===== config.mk =====
export PLATFORM = ihp-sg13g2
export DESIGN_NAME = mc_ctrl
export DESIGN_NICKNAME = d
export VERILOG_FILES = /design/src/rtl/mc_ctrl.sv
export SDC_FILE = /design/constraint.sdc
export NUM_CORES = 1
export LEC_CHECK = 0
export ABC_AREA = 1
export BUFFER_PORTS_ARGS = -buffer_cell sg13g2_buf_2
export CAP_MARGIN = 20
export CORE_MARGIN = 25
export CORE_UTILIZATION = 50
export CTS_BUF_LIST = sg13g2_buf_16
export CTS_CLUSTER_DIAMETER = 150
export DETAILED_ROUTE_END_ITERATION = 6
export PLACE_DENSITY = 0.86
export SLEW_MARGIN = 30
export SYNTH_ARGS = -nofsm -noshare
export SYNTH_HDL_FRONTEND = slang
export SYNTH_SLANG_ARGS = --single-unit

===== constraint.sdc =====
create_clock -name clk -period 4.2 [get_ports clk]
set_clock_uncertainty 0.1 [all_clocks]
set_input_delay 0.42 -clock clk [delete_from_list [all_inputs] [get_ports clk]]
set_output_delay 0.42 -clock clk [all_outputs]
set_load 0.05 [all_outputs]

===== src/rtl/mc_ctrl.sv =====
// Multi-cycle main controller for the MIPS-subset datapath.
// Steps each instruction through IF/ID/EX/MEM/WB and handshakes with a variable-latency data memory.
module mc_ctrl #(
  parameter logic [3:0] MEM_TIMEOUT = 4'd15
) (
  input  logic        clk,
  input  logic        rst,
  input  logic [5:0]  op,
  input  logic [5:0]  func,
  input  logic        Zero,
  input  logic        mem_ack,
  output logic        PCWr,
  output logic [1:0]  PCSrc,
  output logic        IRWr,
  output logic        ExtOp,
  output logic        ALUSrc,
  output logic [2:0]  ALUctr,
  output logic        RegDst,
  output logic        RegWr,
  output logic        MemtoReg,
  output logic        MemRead,
  output logic        MemWr,
  output logic [2:0]  state,
  output logic        halted,
  output logic [1:0]  err,
  output logic [31:0] retired
);

  typedef enum logic [2:0] {
    S_IF   = 3'd0,
    S_ID   = 3'd1,
    S_EX   = 3'd2,
    S_MEM  = 3'd3,
    S_WB   = 3'd4,
    S_HALT = 3'd7
  } state_t;

  typedef enum logic [2:0] {
    C_R, C_ORI, C_ADDIU, C_LW, C_SW, C_BEQ, C_J
  } cls_t;

  state_t     cur;
  cls_t       cls_q;
  logic [2:0] alu_q;
  logic [3:0] wait_cnt;

  logic       dec_ok;
  cls_t       dec_cls;
  logic [2:0] dec_alu;

  assign state = cur;

  always_comb begin
    dec_ok  = 1'b1;
    dec_cls = C_R;
    dec_alu = 3'b000;
    case (op)
      6'b000000: begin
        case (func)
          6'b100001: dec_alu = 3'b000;
          6'b100011: dec_alu = 3'b100;
          6'b100101: dec_alu = 3'b010;
          6'b101010: dec_alu = 3'b111;
          default:   dec_ok  = 1'b0;
        endcase
      end
      6'b001101: begin dec_cls = C_ORI;   dec_alu = 3'b010; end
      6'b001001: dec_cls = C_ADDIU;
      6'b100011: dec_cls = C_LW;
      6'b101011: dec_cls = C_SW;
      6'b000100: begin dec_cls = C_BEQ;   dec_alu = 3'b100; end
      6'b000010: dec_cls = C_J;
      default:   dec_ok = 1'b0;
    endcase
  end

  // The timeout fires on the cycle wait_cnt would reach MEM_TIMEOUT; an ack in that same cycle wins.
  always_ff @(posedge clk) begin
    if (rst) begin
      cur      <= S_IF;
      cls_q    <= C_R;
      alu_q    <= 3'b000;
      wait_cnt <= 4'd0;
      halted   <= 1'b0;
      err      <= 2'b00;
      retired  <= 32'd0;
    end else begin
      case (cur)
        S_IF: cur <= S_ID;
        S_ID: begin
          if (!dec_ok) begin
            err    <= 2'b01;
            halted <= 1'b1;
            cur    <= S_HALT;
          end else begin
            cls_q <= dec_cls;
            alu_q <= dec_alu;
            if (dec_cls == C_J) begin
              retired <= retired + 32'd1;
              cur     <= S_IF;
            end else begin
              cur <= S_EX;
            end
          end
        end
        S_EX: begin
          wait_cnt <= 4'd0;
          case (cls_q)
            C_BEQ: begin
              retired <= retired + 32'd1;
              cur     <= S_IF;
            end
            C_LW, C_SW: cur <= S_MEM;
            default:    cur <= S_WB;
          endcase
        end
        S_MEM: begin
          if (mem_ack) begin
            if (cls_q == C_LW) begin
              cur <= S_WB;
            end else begin
              retired <= retired + 32'd1;
              cur     <= S_IF;
            end
          end else if (wait_cnt == MEM_TIMEOUT - 4'd1) begin
            err    <= 2'b10;
            halted <= 1'b1;
            cur    <= S_HALT;
          end else begin
            wait_cnt <= wait_cnt + 4'd1;
          end
        end
        S_WB: begin
          retired <= retired + 32'd1;
          cur     <= S_IF;
        end
        S_HALT: cur <= S_HALT;
        default: cur <= S_IF;
      endcase
    end
  end

  // Moore decode from state and latched class; only ID (jump) looks at op, and BEQ's PCWr follows Zero.
  always_comb begin
    PCWr     = 1'b0;
    PCSrc    = 2'b00;
    IRWr     = 1'b0;
    ExtOp    = 1'b0;
    ALUSrc   = 1'b0;
    ALUctr   = 3'b000;
    RegDst   = 1'b0;
    RegWr    = 1'b0;
    MemtoReg = 1'b0;
    MemRead  = 1'b0;
    MemWr    = 1'b0;
    case (cur)
      S_IF: begin
        IRWr = 1'b1;
        PCWr = 1'b1;
      end
      S_ID: begin
        if (dec_ok && dec_cls == C_J) begin
          PCWr  = 1'b1;
          PCSrc = 2'b10;
        end
      end
      S_EX: begin
        ALUctr = alu_q;
        ALUSrc = (cls_q == C_ORI) || (cls_q == C_ADDIU) || (cls_q == C_LW) || (cls_q == C_SW);
        ExtOp  = (cls_q == C_ADDIU) || (cls_q == C_LW) || (cls_q == C_SW);
        if (cls_q == C_BEQ) begin
          PCWr  = Zero;
          PCSrc = 2'b01;
        end
      end
      S_MEM: begin
        MemRead = (cls_q == C_LW);
        MemWr   = (cls_q == C_SW);
      end
      S_WB: begin
        RegWr    = 1'b1;
        RegDst   = (cls_q == C_R);
        MemtoReg = (cls_q == C_LW);
      end
      default: ;
    endcase
    if (rst) begin
      PCWr    = 1'b0;
      IRWr    = 1'b0;
      RegWr   = 1'b0;
      MemRead = 1'b0;
      MemWr   = 1'b0;
    end
  end

endmodule


==> metrics list, run 1 <==
- The run finished with clean final reports.
- The final hold violation count was 0.
- After detailed routing, the average wire length per cell comes to 20.3 um.
- The count of final max-slew check failures is 0.
- The worst setup path is captured at a flop.
- The synthesized netlist devotes 7.29% of its cell area to compound gates.
- Of the total power, registers draw 50.7%.
- Of the total power, the clock network draws 33.3%.
- Number of I/O pins: 68
* Multiplexer share of the synthesized area: 0%
- Flop and latch count out of synthesis: 48
- The worst setup path is launched from an input port.
- Startpoint-to-endpoint class of the critical path: in2reg
- Xor and xnor area share after synthesis: 0.305%
* Maximum number of pins on one net before global-route repair: 9
- For the worst setup path, the data arrival time is 2.14 ns.
* Pwr Total: 1.33 mW
* Number of design-rule violations left by the first detailed-router iteration: 246
- TritonCTS built the clock tree.
- Summed over all cells, the static leakage comes to 219 nW.
- For the worst-skew pair, the clock arrives at the later sink with an insertion delay of 0.16 ns.
* Final critical delay including setup and external delays: 2.20 ns
- Commonest non-fill, non-tap cells in the layout: buf_2, inv_1, nor2_1, dfrbpq_1, tiehi
* Yosys warning total: 1
- Pins over their fanout limit: 0
- The count of cells in the finished layout, fillers not included, comes to 468.
- Combinational logic is responsible for 16.0% of the overall power.
- Syn Area/Cell: 13.9 um2
- Highest fanout seen on the critical path: 5
* Final setup violating endpoints: 0
- Summing all placed instances gives a cell area of 0.00572 mm2.
- Total clock buffers created by CTS: 9
- The share of synthesized area in the top cell type comes to 49.5%.
* Total number of clock tree sinks: 48
- The path class of the tightest hold or removal check is reg2reg.
- At the end of routability-driven placement, the weighted congestion stood at 0.535.
- The via count of the first global-routing pass came to 2520.
- The worst register-to-register path ends at retired[28].
- Worst slew slack as a fraction of its limit: 83.3%
* Per-cell via count in the routed design: 5.25
- The die covers 0.0218 mm2.
* Total power divided by cell area: 217 mW/mm2
- The initial antenna violation count came to 0.
- In the synthesized netlist, the number of instances is 343.
- Static timing analysis puts the maximum clock frequency at 455 MHz.
- Of all cell types, the one taking the most synthesized area is dfrbpq_1.
- The internal power of the cells totals 1.03 mW.
* Number of cells traversed by the worst register-to-register path: 13
- Simple-gate share of the synthesized area: 35.3%
- Switching part of the total power: 22.3%
- Worst IR Drop VDD: 0.00338 V
- Required time reported for the critical path endpoint: 4.14 ns
- Slew at the pin closest to its max-slew limit: 0.419 ns
- Accumulated negative setup slack: 0 ns
- Net count, final: 486
- First-pass GRT wire length: 15.4 mm
- Core area: 0.00916 mm2
* Count of hold-fix buffers inserted at cts: 0
* Resized cells post-CTS: 0
- Including well taps, the total number of placed cells is 459.
- After floorplanning, the core was divided into 25 placement rows.
- Number of optimization iterations in the first detailed-route pass: 4
* Starting density of the core: 51.9%
- Dominant combinational cell family by area after synthesis: simple AND/OR/NAND/NOR gates
* Netlist Area Pre-Place: 0.00475 mm2
- Number of I/O port buffers: 67
- Leading register cell type out of synthesis: dfrbpq_1
- Proportion of synthesized chip area in sequential cells: 49.5%
* Clock-pin slew on the worst setup and hold paths: 0.02 ns
- After filler insertion, the fill cell instance count of the layout stands at 478.
- Clock root cell: buf_16
- Post-CTS timing repair inserted 0 buffers for setup.
* Die X: 147 um
- Worst setup path endpoint: retired[28]
- In this run the critical register-to-register path is launched from state[2].
- Global routing used 6.23% of the available tracks across all layers.
- Cells taking the most area after synthesis: dfrbpq_1, nor2_1, nor3_1, inv_1, nand2_1
- Final Routed Wirelength: 9.50 mm
- Summing all flip-flop and latch instances after layout gives 0.00235 mm2.
* Final design area excluding fillers: 0.00612 mm2
* Max-cap violation count: 0
- The setup check on the worst reg-to-reg path leaves a slack of 2.12 ns.
* Most frequent standard cell in the layout excluding fill and tap cells: buf_2
- Once detail routing completed, the nets flagged for antenna violations numbered 0.
- Post-synth cell types: 26
* Setup repair after global routing missed its margin: false
- Clock buffer depth: 2
* Critical path launch point: op[2]
- The total overflow left after global routing is 0.
- The H-tree generated during clock tree synthesis spans 3 levels.
- During tapcell insertion the tool placed 0 well taps.
- Detailed placement ended at an HPWL of 7.85 mm.
- Proportion of layout cells with a drive suffix above 1: 19.9%
- Final-layout worst hold slack: 0.192 ns
- In this run the power spent charging and discharging nets is 296 uW.
- The area growth from synthesis to layout is 28.9%.
- Die outline height: 147 um
* Total number of vias: 2459
- For this run, design rule violations remaining after detail routing come to 0.
* Diode count: 0
- In the final layout, the multi-input gates occupy 0.00204 mm2.
- Dividing the final minimum period by the clock period gives 52.3%.
==> cell families (layout without fill, tap and decap cells) <==
family / Yosys count / count (layout)
DFF: 48 / 48
AOI/OAI and AO/OA: 37 / 37
other: 1 / 48
xor gates and xnor gates: 1 / 1
and+or+nand+nor: 193 / 193
buffers and inverters: 63 / 141
==> power groups by stage <==
stage	Combinational, mW	Clock, mW	Sequential, mW
floorplan	0.116	0	0.712
global placement	0.209	0	0.677
detailed placement	0.211	0	0.678
CTS	0.212	0.451	0.673
global route	0.234	0.469	0.676
finish	0.212	0.442	0.673
==> metal layers <==
layer / GRT usage, % / routed length [um] / vias to the layer above
Metal5: 0 / 0 / -
Metal4: 0.0211 / 243 / 0
Metal3: 9.03 / 3850 / 58
Metal2: 16.8 / 5410 / 1050
Metal1: - / - / 1351
==> worst max-delay path, cell delays in order <==
cell and delay [ns]:
buf_2 0.08, nor2_2 0.08, nand3_1 0.16, nand2_2 0.08, nand2_2 0.06, nor2_2 0.11
nand4_1 0.17, nor3_2 0.14, nand3_1 0.15, nor3_2 0.15, nand3_1 0.17, nor3_2 0.15
nand2_2 0.09, nand2b_2 0.04, nor2b_2 0.09
==> synthesized netlist by cell type (5+ instances only) <==
cell type  count
inv_1         56
nand2_2        5
nand3_1       12
buf_1          5
nor2_2         5
a21oi_1       26
nor3_1        40
dfrbpq_1      48
nor2_1        56
nor2b_1       15
nand4_1        8
o21ai_1        9
nand2_1       34
==> layout make-up <==
type,instances,share of cell area [%]
inverters,58,5.21
flip-flops and latches,48,38.4
multi-input cells,231,33.3
repair buffers,74,10.8
clock buffers,9,6.67
tie cells,48,5.69
==> state kept, by name, indices dropped and copies added (netlist names) <==
name      count
alu_q         3
halted        1
wait_cnt      4
err           2
cls_q         3
retired      32
state         3
==> per-stage QoR <==
step           setup slack, ns  utilization (%)
2_1_floorplan             2.05                -
3_3_place_gp              1.99             62.4
3_5_place_dp              1.83             62.4
4_1_cts                   2.01             66.8
5_1_grt                   1.78             66.8
6_report                  2.00             66.8
==> worst min-delay path by stage <==
stage                 from     endpoint  depth (start not counted)
2_1_floorplan  wait_cnt[3]  wait_cnt[3]                          2
3_3_place_gp   retired[31]  retired[31]                          1
3_5_place_dp   wait_cnt[3]  wait_cnt[3]                          2
4_1_cts        wait_cnt[3]  wait_cnt[3]                          2
5_1_grt        retired[31]  retired[31]                          1
6_report       wait_cnt[3]  wait_cnt[3]                          2
No activity file was read; power rests on OpenSTA's default activity.
==> run 2: changes to the inputs <==
--- a/config.mk
+++ b/config.mk
@@ -5,7 +5,7 @@
 export SDC_FILE = /design/constraint.sdc
 export NUM_CORES = 1
 export LEC_CHECK = 0
-export ABC_AREA = 1
+export ABC_AREA = 0
 export BUFFER_PORTS_ARGS = -buffer_cell sg13g2_buf_2
 export CAP_MARGIN = 20
 export CORE_MARGIN = 25
==> constraint.sdc (replaced) <==
create_clock -name clk -period 1.9 [get_ports clk]
set_clock_uncertainty 0.1 [all_clocks]
set_input_delay 0.19 -clock clk [delete_from_list [all_inputs] [get_ports clk]]
set_output_delay 0.19 -clock clk [all_outputs]
set_load 0.05 [all_outputs]
==> metrics list, run 2 <==
- Remaining Overflow, GRT: 0
* Power spent charging and discharging nets: 494 uW
- After routing, the total negative slack on setup checks comes to 0 ns.
- Data on the critical path is required at its endpoint by 1.84 ns.
- Entering global routing, the biggest net connects 9 pins.
- Counting instances in the post-synthesis netlist gives the leading cell types as nor2_1, dfrbpq_1, nor2b_1.
- The clock network is responsible for 37.2% of the overall power.
- The biggest area contributor in the post-synthesis netlist is dfrbpq_1.
* Biggest register: retired
- Tap Count: 0
- Net count, final: 554
- For this block, the initial DRC count from the detailed router was 268.
* Resized cells post-CTS: 0
* Max-cap violation count: 0
* Setup repair after global routing missed its margin: false
- Port buffering added 67 buffers.
- The largest single stage delay on the critical path is 0.35 ns.
* Routed len/inst: 23.0 um
* P_leak: 301 nW
- Highest fanout seen on the critical path: 6
- Routability-driven placement finished with a final weighted congestion of 0.490.
* Switching part of the total power: 18.6%
- Pins over their fanout limit: 0
* Worst setup EP type: flop
* Final design area excluding fillers: 0.00726 mm2
- Final Routed Wirelength: 12.3 mm
- Total power divided by cell area: 367 mW/mm2
- Syn Area/Cell: 14.5 um2
- The setup path with the least slack is of type reg2reg.
- TritonCTS built the clock tree.
- Number of antenna violations at the first check in global routing: 0
* Number of flip-flops in the largest register: 32
- Proportion of synthesized chip area in sequential cells: 39.6%
- The worst hold path belongs to the class reg2reg.
- For this design, the slowest cell found on the critical path is nor4_2.
- The worst path uses 87.4% of the clock period.
* Number of optimization iterations in the first detailed-route pass: 4
* Post-CTS Setup Bufs: 0
- Commonest non-fill, non-tap cells in the layout: buf_2, nor2_1, dfrbpq_1, tiehi, nor2b_1
* Per-cell via count in the routed design: 5.74
* Die outline height: 159 um
* Post-route setup slack: 0.239 ns
* Final critical delay including setup and external delays: 1.66 ns
- Leading register cell type out of synthesis: dfrbpq_1
* Layout area overhead: 22.3%
- Fraction of post-synthesis cell area in the top cell type by area: 39.6%
- Pre-CTS WS: 0.0645 ns
- Clock tree synthesis found a total of 48 sinks.
* Final setup violating endpoints: 0
- In this run the core area contains 28 standard-cell rows.
* Reg2reg start: retired[10]
* First-pass GRT wire length: 19.8 mm
- The clock passes through at most 2 buffers.
* Clock-pin slew on the worst setup and hold paths: 0.02 ns
- Total clock buffers created by CTS: 9
* H-tree levels: 3
- Of the cells placed in the final design, the portion with a size suffix greater than 1 is 14.7%.
* Post-Syn Instances: 409
- Once placement completed, the tool counted placed cells totaling 527.
- Hold Path Origin: err[0]
- 0 antenna diodes ended up in the layout.
- The worst pin sits at a relative slew slack of 85.1%.
- Clock root cell: buf_16
* Count of hold-fix buffers inserted at cts: 0
* Total number of vias: 3074
- The internal portion of the total power is 2.17 mW.
- The final hold violation count is 0.
- Sorting the synthesized cells by area gives the leading types as dfrbpq_1, mux2_1, nor2b_1, a21oi_1, nor2_1.
- Status: complete, no violations
- Data on the critical path arrives at its endpoint at 1.60 ns.
- The worst setup path is launched from a flop.
- Die X: 159 um
- Worst reg-to-reg setup slack: 0.24 ns
- The floorplan step defined a core boundary enclosing 0.0115 mm2.
- Total power for the finished layout comes to 2.66 mW.
- Yosys instantiated no cell more often than nor2_1.
- For this run, design rule violations remaining after detail routing come to 0.
* Biggest registers after layout: retired x32, wait_cnt x4
- Max Freq: 602 MHz
- ANT nets after route: 0
- Cell-by-cell trace of the critical path: nand4_1, nor4_2, buf_1, nand4_1, a21oi_1, mux2_1
- Non-filler instance count after layout: 536
- Worst IR Drop VDD: 0.00497 V
* Die Outline Area: 0.0253 mm2
- The synthesized netlist occupies a cell area of 0.00593 mm2.
* Library cell appearing most often on the critical path: nand4_1
- The share of total power dissipated in combinational logic is 9.8%.
* Number of I/O pins: 68
* Flop and latch count out of synthesis: 48
- The synthesized netlist contains 30 unique library cells.
* Clock insertion delay at the later pin of the skew report: 0.16 ns
- Overall global routing resource usage: 6.61%
* Worst Hold Path EP: err[0]
- Final max-slew violation count: 0
- Placed inst area: 0.00685 mm2
- After legalization and detailed placement, the total HPWL measured 9.94 mm.
- Most frequent standard cell in the layout excluding fill and tap cells: buf_2
- Starting density of the core: 51.7%
- Critical register-to-register path endpoint: retired[26]
- Sequential power share: 53.0%
* Number of cells traversed by the worst register-to-register path: 6
* Yosys warning total: 1
- For the pin with the worst max-slew slack, the measured transition is 0.373 ns.
* Hold Path Depth: 2
- The via count of the first global-routing pass was 3112.
[run 2: layout make-up]
class | instances | area [um2]
Timing Repair Buffer | 103 | 869
Fill cell | 610 | 4220
Multi-Input combinational cell | 314 | 3210
Inverter | 14 | 76.2
Sequential cell | 48 | 2350
Clock buffer | 9 | 408
Tie cell | 48 | 348
[run 2: routing by layer]
metal | GRT usage, % | vias up | wire length [um]
Metal1 | - | 1650 | -
Metal2 | 18.4 | 1327 | 7010
Metal3 | 9.14 | 97 | 4810
Metal4 | 0 | 0 | 497
Metal5 | 0 | - | 0
[run 2: critical path: cells and delay by family, from the launching register on]
family | cells | cell delay, ns
flops | 1 | 0.23
simple gates | 3 | 0.74
mux | 1 | 0.17
compound gates | 1 | 0.10
buf+inv | 1 | 0.20
[run 2: power by group through the flow]
stage               combinational, mW  sequential [mW]  clock [mW]
floorplan                       0.161             1.45           0
global placement                0.252             1.42           0
detailed placement              0.257             1.42           0
CTS                             0.259             1.41        1.00
global route                    0.287             1.41        1.04
finish                          0.260             1.41       0.991
[run 2: how the worst max path moves through the flow]
stage / from / endpoint / depth (start not counted)
global route: retired[10] / retired[26] / 6
CTS: op[5] / retired[17] / 7
detailed placement: op[5] / retired[17] / 7
floorplan: state[2] / retired[13] / 9
finish: retired[10] / retired[26] / 6
global placement: op[5] / retired[13] / 7
[run 2: stage by stage]
stage / utilization (%) / hold slack [ns]
after floorplan: - / 0.177
after global routing: 63.2 / 0.201
after global placement: 59.7 / 0.180
final: 63.2 / 0.186
after detailed placement: 59.7 / 0.186
after CTS: 63.2 / 0.193
[run 2: cell families after synthesis]
group	count (synthesis)	share of synthesized area (%)
buf+inv	46	6.24
simple gates	204	30.5
compound gates	71	11.8
xor+xnor	3	0.734
other cells	1	0.122
flops	48	39.6
mux	36	11.0
==> run 3: changes to the inputs <==
--- a/config.mk
+++ b/config.mk
@@ -8,12 +8,13 @@
 export ABC_AREA = 0
 export BUFFER_PORTS_ARGS = -buffer_cell sg13g2_buf_2
 export CAP_MARGIN = 20
+export CORE_ASPECT_RATIO = 1.25
 export CORE_MARGIN = 25
-export CORE_UTILIZATION = 50
+export CORE_UTILIZATION = 51
 export CTS_BUF_LIST = sg13g2_buf_16
 export CTS_CLUSTER_DIAMETER = 150
 export DETAILED_ROUTE_END_ITERATION = 6
-export PLACE_DENSITY = 0.86
+export PLACE_DENSITY = 0.88
 export SLEW_MARGIN = 30
 export SYNTH_ARGS = -nofsm -noshare
 export SYNTH_HDL_FRONTEND = slang
==> metrics list, run 3 (same netlist as run 2, synthesis figures left out) <==
- Total clock buffers created by CTS: 9
* Status: complete, no violations
- The largest individual stage delay along the critical path comes from the cell nor4_1.
- Per-cell via count in the routed design: 5.75
- In this run, post-CTS repair resized a total of 0 instances.
* Clock buffer depth: 2
- STA puts the critical path data required time at 1.85 ns.
- For this run, the detailed router's first-pass iteration total came to 4.
* Total number of clock tree sinks: 48
* Remaining Overflow, GRT: 0
* First-pass GRT wire length: 20.0 mm
- Hold violation total from the final report: 0
- Ranked by flip-flop count, first place goes to retired.
- Data on the critical path arrives at its endpoint at 1.54 ns.
- Number of design-rule violations left by the first detailed-router iteration: 291
- The tightest min-delay check is of the in2reg type.
- Accumulated negative setup slack: 0 ns
* Net count, final: 552
- Startpoint-to-endpoint class of the critical path: in2reg
- Non-filler instance count after layout: 534
- Worst IR Drop VDD: 0.00363 V
- Pre-CTS WS: 0.138 ns
- Walking the worst path, the cells encountered are buf_2, or3_1, nor4_1, o21ai_1, buf_1, a21oi_1, mux2_1.
- During placement, the flow inserted port buffers numbering 67.
- After clock tree synthesis, the clock-pin slew on the worst setup and hold paths is 0.02 ns.
* Maximum number of pins on one net before global-route repair: 9
- Dividing the detail-routed wire length by the instance count gives 23.5 um.
- Max-cap violation count: 0
- The register with the most flip-flops in the layout has 32 of them.
* Slowest stage delay, CP: 0.31 ns
* Core area: 0.0112 mm2
- Headroom to the max-slew limit came out at 86.0%.
* Total number of vias: 3071
* Placed wire-length estimate after detailed placement: 10.2 mm
- For this run, the share of the core covered by cells in the final layout is 64.4%.
- Once the floorplan was initialized, standard cells occupied 52.8% of the core.
* Number of I/O pins: 68
* Commonest non-fill, non-tap cells in the layout: buf_2, nor2_1, dfrbpq_1, tiehi, nor2b_1
* Post-route setup slack: 0.304 ns
* Final critical delay including setup and external delays: 1.60 ns
- For this run, the top clock speed supported by timing is 627 MHz.
* P_leak: 287 nW
- Post-CTS Setup Bufs: 0
- Overall global routing resource usage: 7.02%
- Worst setup EP type: flop
- Dividing total power by cell area gives a power density of 367 mW/mm2.
- After routing the design area is 0.00724 mm2.
* Most frequent standard cell in the layout excluding fill and tap cells: buf_2
* Highest fanout seen on the critical path: 8
- The later pin in the worst-skew pair is clocked with a latency of 0.16 ns.
- Type of origin of the critical path: input port
* DRC violations left: 0
* Count of hold-fix buffers inserted at cts: 0
- H-tree levels: 3
- Tap insertion was completed with 0 tapcells.
- Pins over their fanout limit: 0
- Proportion of layout cells with a drive suffix above 1: 14.8%
* Layout area overhead: 22.1%
- Final setup violating endpoints: 0
- TritonCTS built the clock tree.
- In this run the core area contains 31 standard-cell rows.
- The number of antenna diodes in the final layout is 0.
- Clock tree synthesis selected as its root buffer the cell buf_16.
- Top cell family by delay on the critical path: simple AND/OR/NAND/NOR gates
- The via count of the first global-routing pass was 3021.
- The critical path contains buffers and inverters numbering 2 combined.
- Final Routed Wirelength: 12.5 mm
- Counting the fill cells in the layout gives 586.
- The floorplan step defined a die boundary enclosing 0.0250 mm2.
* Pwr Total: 2.66 mW
- The congestion estimate from routability-driven global placement came to 0.520.
* Final-layout worst hold slack: 0.192 ns
- Number of antenna violations at the first check in global routing: 0
- The die is 146 um wide.
* Slew at the pin closest to its max-slew limit: 0.351 ns
- In this run, placement finished with an instance count of 525.
- Setup repair after global routing left no endpoint under its margin.
- Placed inst area: 0.00684 mm2
- Final max-slew violation count: 0
- ANT nets after route: 0
- The die is 171 um tall.
* Crit share post-route: 84.0%
- Biggest registers after layout: retired x32, wait_cnt x4
run 3: final cells by class:
| type | instances | area [um2] | share of cell area, % |
|---|---|---|---|
| Sequential cell | 48 | 2350 | 32.5 |
| Multi-Input combinational cell | 314 | 3210 | 44.3 |
| Tie cell | 48 | 348 | 4.81 |
| Inverter | 14 | 76.2 | 1.05 |
| Timing Repair Buffer | 101 | 855 | 11.8 |
| Clock buffer | 9 | 408 | 5.63 |
run 3: worst register-to-register path, stage by stage (launching register included):
cell and delay (ns):
dfrbpq_1 0.22, or2_1 0.17, nor4_2 0.21, o21ai_1 0.25, buf_1 0.20, a21oi_1 0.14, mux2_1 0.18
run 3: power by group:
part           total (mW)  switching (mW)  internal [mW]
combinational       0.263           0.183         0.0803
sequential           1.41          0.0133           1.40
clock               0.986           0.298          0.687
run 3: path summary, 6_finish.rpt:
path                  to  slack, ns     start  depth (start not counted)
max reg2reg  retired[11]       0.31  state[2]                          6
min             alu_q[0]       0.19       rst                          3
max          retired[11]       0.30     op[5]                          7
min reg2reg       err[0]       0.21    err[0]                          2
run 3: per-layer routing:
layer	wire length, um	track usage [%]	vias up
Metal5	0	0	-
Metal3	4990	9.27	70
Metal4	319	0.0745	0
Metal1	-	-	1654
Metal2	7230	20.2	1347
